## src/rtl/rv_exec_pkg.sv

```systemverilog
// rv_exec_pkg: shared widths and one-hot ALU op bit positions for the execute datapath
package rv_exec_pkg;
  localparam int XLEN = 32;
  localparam int NREG_LOG2 = 5;
  localparam int NREG = 1 << NREG_LOG2;
  localparam int ALU_OP_W = 10;
  localparam int SHAMT_W = 5;
  localparam int ALU_ADD = 0;
  localparam int ALU_SUB = 1;
  localparam int ALU_AND = 2;
  localparam int ALU_OR = 3;
  localparam int ALU_XOR = 4;
  localparam int ALU_SLL = 5;
  localparam int ALU_SRL = 6;
  localparam int ALU_SRA = 7;
  localparam int ALU_SLT = 8;
  localparam int ALU_SLTU = 9;
  typedef logic [ALU_OP_W-1:0] alu_op_t;
endpackage

```

## src/rtl/rv_exec_datapath_if.sv

```systemverilog
// rv_exec_datapath_if: register file, ALU and funct3 decode signals between decode and execute
interface rv_exec_datapath_if;
  import rv_exec_pkg::*;
  logic wen;
  logic [NREG_LOG2-1:0] waddr;
  logic [XLEN-1:0] wdata;
  logic [NREG_LOG2-1:0] raddr1;
  logic [XLEN-1:0] rdata1;
  logic [NREG_LOG2-1:0] raddr2;
  logic [XLEN-1:0] rdata2;
  logic [XLEN-1:0] alu_src1;
  logic [XLEN-1:0] alu_src2;
  alu_op_t alu_op;
  logic [XLEN-1:0] alu_result;
  logic [2:0] funct3;
  logic [7:0] funct3_d;
  modport master (
    output wen, waddr, wdata, raddr1, raddr2, alu_src1, alu_src2, alu_op, funct3,
    input rdata1, rdata2, alu_result, funct3_d
  );
  modport slave (
    input wen, waddr, wdata, raddr1, raddr2, alu_src1, alu_src2, alu_op, funct3,
    output rdata1, rdata2, alu_result, funct3_d
  );
endinterface

```

## src/rtl/rv_regfile.sv

```systemverilog
// rv_regfile: 32xXLEN register file, x0 reads zero, async clear; REGFILE_BYPASS_EN adds write-through reads
module rv_regfile
  import rv_exec_pkg::*;
(
  input  logic                 clk,
  input  logic                 reset,
  input  logic                 wen_i,
  input  logic [NREG_LOG2-1:0] waddr_i,
  input  logic [XLEN-1:0]      wdata_i,
  input  logic [NREG_LOG2-1:0] raddr1_i,
  output logic [XLEN-1:0]      rdata1_o,
  input  logic [NREG_LOG2-1:0] raddr2_i,
  output logic [XLEN-1:0]      rdata2_o
);
  logic [XLEN-1:0] regs_q [NREG];
  logic fwd1, fwd2;
`ifdef REGFILE_BYPASS_EN
  assign fwd1 = wen_i && waddr_i != '0 && raddr1_i == waddr_i;
  assign fwd2 = wen_i && waddr_i != '0 && raddr2_i == waddr_i;
`else
  assign fwd1 = 1'b0;
  assign fwd2 = 1'b0;
`endif
  // Clear everything on reset; otherwise commit writes to any register except x0
  always_ff @(posedge clk or posedge reset)
    if (reset) for (int i = 0; i < NREG; i++) regs_q[i] <= '0;
    else if (wen_i && waddr_i != '0) regs_q[waddr_i] <= wdata_i;
  assign rdata1_o = raddr1_i == '0 ? '0 : fwd1 ? wdata_i : regs_q[raddr1_i];
  assign rdata2_o = raddr2_i == '0 ? '0 : fwd2 ? wdata_i : regs_q[raddr2_i];
endmodule

```

## src/rtl/rv_exec_datapath.sv

```systemverilog
// rv_exec_datapath: execute slice with register file, one-hot ALU and funct3 one-hot decoder
module rv_exec_datapath
  import rv_exec_pkg::*;
(
  input logic clk,
  input logic reset,
  rv_exec_datapath_if.slave bus
);
  logic [XLEN-1:0] a, b;
  alu_op_t op;
  logic [SHAMT_W-1:0] sh;
  assign a = bus.alu_src1;
  assign b = bus.alu_src2;
  assign op = bus.alu_op;
  assign sh = b[SHAMT_W-1:0];
  rv_regfile u_regfile (
    .clk      (clk),
    .reset    (reset),
    .wen_i    (bus.wen),
    .waddr_i  (bus.waddr),
    .wdata_i  (bus.wdata),
    .raddr1_i (bus.raddr1),
    .rdata1_o (bus.rdata1),
    .raddr2_i (bus.raddr2),
    .rdata2_o (bus.rdata2)
  );
  // Every selected sub-result is ORed in, so no op gives 0 and several ops merge
  always_comb
    bus.alu_result = ({XLEN{op[ALU_ADD]}} & (a + b))
                   | ({XLEN{op[ALU_SUB]}} & (a - b))
                   | ({XLEN{op[ALU_AND]}} & (a & b))
                   | ({XLEN{op[ALU_OR]}} & (a | b))
                   | ({XLEN{op[ALU_XOR]}} & (a ^ b))
                   | ({XLEN{op[ALU_SLL]}} & (a << sh))
                   | ({XLEN{op[ALU_SRL]}} & (a >> sh))
                   | ({XLEN{op[ALU_SRA]}} & XLEN'($signed(a) >>> sh))
                   | ({XLEN{op[ALU_SLT]}} & XLEN'($signed(a) < $signed(b)))
                   | ({XLEN{op[ALU_SLTU]}} & XLEN'(a < b));
  assign bus.funct3_d = 8'b1 << bus.funct3;
endmodule

```

## src/flat_wrapper.sv

```systemverilog
// flat-port wrapper written by rule: the top's interface ports become plain ports
module rv_exec_datapath_flat import rv_exec_pkg::*;
  (clk, reset, bus_wen, bus_waddr, bus_wdata, bus_raddr1, bus_raddr2, bus_alu_src1, bus_alu_src2, bus_alu_op, bus_funct3, bus_rdata1, bus_rdata2, bus_alu_result, bus_funct3_d);
  rv_exec_datapath_if bus_i ();
  input logic clk;
  input logic reset;
  input wire logic [$bits(bus_i.wen)-1:0] bus_wen;
  input wire logic [$bits(bus_i.waddr)-1:0] bus_waddr;
  input wire logic [$bits(bus_i.wdata)-1:0] bus_wdata;
  input wire logic [$bits(bus_i.raddr1)-1:0] bus_raddr1;
  input wire logic [$bits(bus_i.raddr2)-1:0] bus_raddr2;
  input wire logic [$bits(bus_i.alu_src1)-1:0] bus_alu_src1;
  input wire logic [$bits(bus_i.alu_src2)-1:0] bus_alu_src2;
  input wire logic [$bits(bus_i.alu_op)-1:0] bus_alu_op;
  input wire logic [$bits(bus_i.funct3)-1:0] bus_funct3;
  output wire logic [$bits(bus_i.rdata1)-1:0] bus_rdata1;
  output wire logic [$bits(bus_i.rdata2)-1:0] bus_rdata2;
  output wire logic [$bits(bus_i.alu_result)-1:0] bus_alu_result;
  output wire logic [$bits(bus_i.funct3_d)-1:0] bus_funct3_d;
  assign bus_i.wen = bus_wen;
  assign bus_i.waddr = bus_waddr;
  assign bus_i.wdata = bus_wdata;
  assign bus_i.raddr1 = bus_raddr1;
  assign bus_i.raddr2 = bus_raddr2;
  assign bus_i.alu_src1 = bus_alu_src1;
  assign bus_i.alu_src2 = bus_alu_src2;
  assign bus_i.alu_op = bus_alu_op;
  assign bus_i.funct3 = bus_funct3;
  assign bus_rdata1 = bus_i.rdata1;
  assign bus_rdata2 = bus_i.rdata2;
  assign bus_alu_result = bus_i.alu_result;
  assign bus_funct3_d = bus_i.funct3_d;
  rv_exec_datapath u_core (.clk(clk), .reset(reset), .bus(bus_i));
endmodule
```

## config.mk

```make
export PLATFORM = ihp-sg13g2
export DESIGN_NAME = rv_exec_datapath_flat
export DESIGN_NICKNAME = d
export VERILOG_FILES = /design/src/rtl/rv_exec_pkg.sv /design/src/rtl/rv_exec_datapath_if.sv /design/src/rtl/rv_regfile.sv /design/src/rtl/rv_exec_datapath.sv /design/src/flat_wrapper.sv
export SDC_FILE = /design/constraint.sdc
export NUM_CORES = 2
export LEC_CHECK = 0
export ABC_AREA = 1
export ABC_CLOCK_PERIOD_IN_PS = 22400
export BUFFER_PORTS_ARGS = -buffer_cell sg13g2_buf_2
export CAP_MARGIN = 15
export CORE_MARGIN = 18
export CORE_UTILIZATION = 35
export CTS_CLUSTER_DIAMETER = 30
export CTS_CLUSTER_SIZE = 5
export DETAILED_ROUTE_END_ITERATION = 10
export GPL_ROUTABILITY_DRIVEN = 0
export PLACE_DENSITY = 0.62
export SLEW_MARGIN = 0
export SYNTH_ARGS = -nofsm -noshare
export SYNTH_HDL_FRONTEND = slang
export SYNTH_SLANG_ARGS = --single-unit
```

## constraint.sdc

```tcl
create_clock -name clk -period 22.4 [get_ports clk]
set_input_delay 1.12 -clock clk [delete_from_list [all_inputs] [get_ports clk]]
set_output_delay 1.12 -clock clk [all_outputs]
set_load 0.01 [all_outputs]
```

==> summary.md <==
| Metric | Value |
|---|---|
| WL Metal4 | `32700 um` |
| Worst slew pin tran | `roughly 1.0 ns` |
| Largest registers | `u_core.u_regfile.regs_q: 992 flops` |
| Diodes inserted | `0` |
| # clock sinks | `slightly below 1k` |
| Delay of the slowest critical-path stage | `approximately 0.43 ns` |
| Reg with most FFs | `u_core.u_regfile.regs_q` |
| Die Span Y | `600 um` |
| Root Buffer | `buf_16` |
| Largest register FFs | `992` |
| P_sw | `~1.6 mW` |
| P_int | `5.82 mW` |
| Total Nets Final | `between 9k and 10k` |
| Post-Syn Nets | `8555` |
| Mapped cell area | `0.111 mm2` |
| XOR/XNOR share of the synthesized area | `0.00143` |
| WL final | `358000 um` |
| Synthesized area per cell | `13.2 um2` |
| Ports | `approximately 230` |
| Place WS | `17.22 ns` |
| Largest net degree at the start of global routing | `17` |
| Post_cts resized | `0` |
| Data arrival, critical path | `roughly 4.2 ns` |
| Layout Cells excl Fill | `just under 10k` |
| Metal3 routed WL | `164000 um` |
| Final setup viols | `0` |
| Switching share of power | `0.210` |
| Slowest cell on the critical path | `nor2_1` |
| H-Tree Depth | `6` |
| FF+latch count, synth | `992` |
| Mux cell area share after synthesis | `0.00587` |
| Critical Path End Type | `primary output` |
| Count of buffer and inverter cells on the critical path | `10` |
| Hold_ws | `0.283 ns` |
| Max-slew violations | `0` |
| Synth Flop Type | `dfrbpq_1` |
| Final Hold Viols | `0` |
| Synth area leader | `dfrbpq_1` |
| Post-route setup slack | `around 17 ns` |
| Leakage | `around 12000 nW` |
| Post-synthesis sequential area ratio | `0.436` |
| Layout Utilization | `0.430` |
| Failing checks | `fanout limit` |
| WS Path Type | `input port to primary output` |
| DP Area | `around 0.12 mm2` |
| R2R Setup Slk | `21.85 ns` |
| Mapped Cells | `8428` |
| FF-to-FF End | `u_core.u_regfile.regs_q[865]$_DFFE_PP0P_` |
| GRT Total Usage | `0.123` |
| CORE AREA | `approximately 0.32 mm2` |
| # hold bufs at CTS | `0` |
| Reg-to-Reg Start | `u_core.u_regfile.regs_q[865]$_DFFE_PP0P_` |
| Min Tclk post-route | `5.31 ns` |
| PD cells | `54.5 mW/mm2` |
| Slew headroom | `0.594` |
| Ys Warns | `1` |
| Routed WL per cell | `37.3 um` |
| P&R area growth vs syn | `21.8%` |
| Die area | `0.360 mm2` |
| Gr ovfl total | `0` |
| Simple-Gate Fraction of Synth Area | `0.202` |
| Synth top area share | `0.436` |
| Crit share post-route | `0.237` |
| Peak Freq | `188 MHz` |
| Top cells by area, synth | `dfrbpq_1 44%, o21ai_1 14%, nand2_1 10%` |
| Drt drc | `0` |
| Initial Utilization | `0.353` |
| DR vias | `69.0k` |
| Post-CTS Setup Bufs | `0` |
| RSZ-0062 raised after global routing | `no` |
| Placed Cells | `9031` |
| Hold path startpoint | `u_core.u_regfile.regs_q[10]$_DFFE_PP0P_` |
| Fraction of layout cells with a size suffix above 1 | `0.0824` |
| Max Cap Viol | `0` |
| DRT iter0 DRCs | `6497` |
| Largest family of logic cells by synthesized area | `compound AO/OA/AOI/OAI gates` |
| Num CTS Buffers | `361` |
| Status | `finished, violations left` |
| Initial DRT Pass Iterations | `6` |
| Max FO, Critical Path | `8` |
| Row Count | `148` |
| Antenna violations before repair | `5` |
| Hold Crit Class | `flip-flop to flip-flop` |
| Vias in the first global route | `64.3k` |
| Die X | `600 um` |
| Sequential power share | `0.406` |
| Setup TNS | `0 ns` |
| Cell area after layout | `0.136 mm2` |
| Clock Skew | `0 ns` |
| Top cells by instance count after synthesis | `1740 x o21ai_1, 1538 x nand2_1, 992 x dfrbpq_1, 966 x a21oi_1, 814 x buf_1` |
| Top Family by Delay on Critical Path | `buffers and inverters` |
| Crit path cell chain | `buf_2, buf_1, buf_1, nor2_1, buf_1, buf_1, buf_1, buf_1, buf_1, buf_1, a221oi_1, a21oi_1, a22oi_1, a22oi_1, buf_2` |
| First-pass GRT wire length | `about 500000 um` |
| Tap Cells | `0` |
| Clock transition at the registers of the reported paths | `0.02 ns` |
| Comb pwr share | `0.097` |
| Skew-Pair Late Insertion Delay | `0.43 ns` |
| WL Metal2 | `159000 um` |
| Final ANT Viol Nets | `0` |
| Final HPWL DP | `approximately 280000 um` |
| Post-synthesis compound-gate area fraction | `0.265` |
| Clock power frac | `0.497` |
| Total power | `between 7 and 8 mW` |
| Yosys cell types | `33` |
| Cell mode on critical path | `buf_1` |
| CTS tree | `built` |
| Worst-case clock buffer depth | `4` |
| Type of origin of the critical path | `input port` |
| Max-fanout violation count | `1` |
| Levels on crit path | `15` |
| Cells on worst reg2reg path | `2` |
| Buffers on Ports | `230` |
| Vias per std cell | `7.18` |
| Most common cell in the synthesized netlist | `o21ai_1` |
| CP required | `21.28 ns` |
| Hold Path Sink | `u_core.u_regfile.regs_q[10]$_DFFE_PP0P_` |
| Hold depth | `2` |
| Maximum VDD drop | `3390 uV` |
-- kinds of logic (layout without fill, tap and decap cells) --
group | count (synthesis) | in the layout
XOR/XNOR | 11 | 11
multiplexers | 36 | 36
buffers and inverters | 1476 | 2651
flip-flops | 992 | 992
AO/OA/AOI/OAI | 3109 | 3109
AND/OR/NAND/NOR | 2804 | 2804
-- worst reg2reg max path: cells and delay by family (launching register included) --
kind / cells / stage delay (ns)
compound gates: 1 / 0.05
flops: 1 / 0.26
simple gates: 1 / 0.09
-- per-layer routing --
layer,global-route usage,share of wire,vias up
Metal3,0.203,0.46,4157
Metal4,0.0126,0.091,171
Metal2,0.281,0.44,33000
Metal1,-,-,31700
Metal5,0.00140,0.0062,-
-- area by class of cell --
cell class | count | area, um2
Fill cell | 19200 | 180000
Multi-Input combinational cell | 5960 | 52700
Sequential cell | 992 | 48600
Clock buffer | 440 | 19100
Timing Repair Buffer | 1445 | 10900
Inverter | 634 | 3470
Clock inverter | 132 | 820
-- power by group through the flow --
stage	registers [mW]	clock network, mW	logic (mW)
after floorplan	3.11	0	0.483
after global placement	3.00	0	0.674
after detailed placement	3.01	0	0.691
after CTS	3.00	3.65	0.697
after global routing	3.02	3.74	0.788
final	3.00	3.67	0.714
-- worst max path at each step --
stage,start,endpoint,slack [ns]
CTS,bus_raddr1[2],bus_rdata1[14],17.20
global route,bus_raddr1[2],bus_rdata1[14],16.90
finish,bus_raddr1[2],bus_rdata1[19],17.09
floorplan,reset,u_core.u_regfile.regs_q[0]$_DFFE_PP0P_,4.46
global placement,bus_raddr1[2],bus_rdata1[14],17.25
detailed placement,bus_raddr1[2],bus_rdata1[14],17.22
-- placed cells by master, fill, tap and decap left out, types with 171 or more instances in the layout --
master | netlist | layout
nor2_1 | 274 | 274
dfrbpq_1 | 992 | 992
buf_1 | 814 | 1215
nand2b_1 | 171 | 171
nand2_1 | 1538 | 1538
a21oi_1 | 966 | 966
buf_16 | 6 | 401
a22oi_1 | 240 | 240
o21ai_1 | 1740 | 1740
inv_1 | 625 | 703
nand3_1 | 574 | 574
buf_2 | 5 | 230
Note: power is estimated with default switching activity, not from simulation.
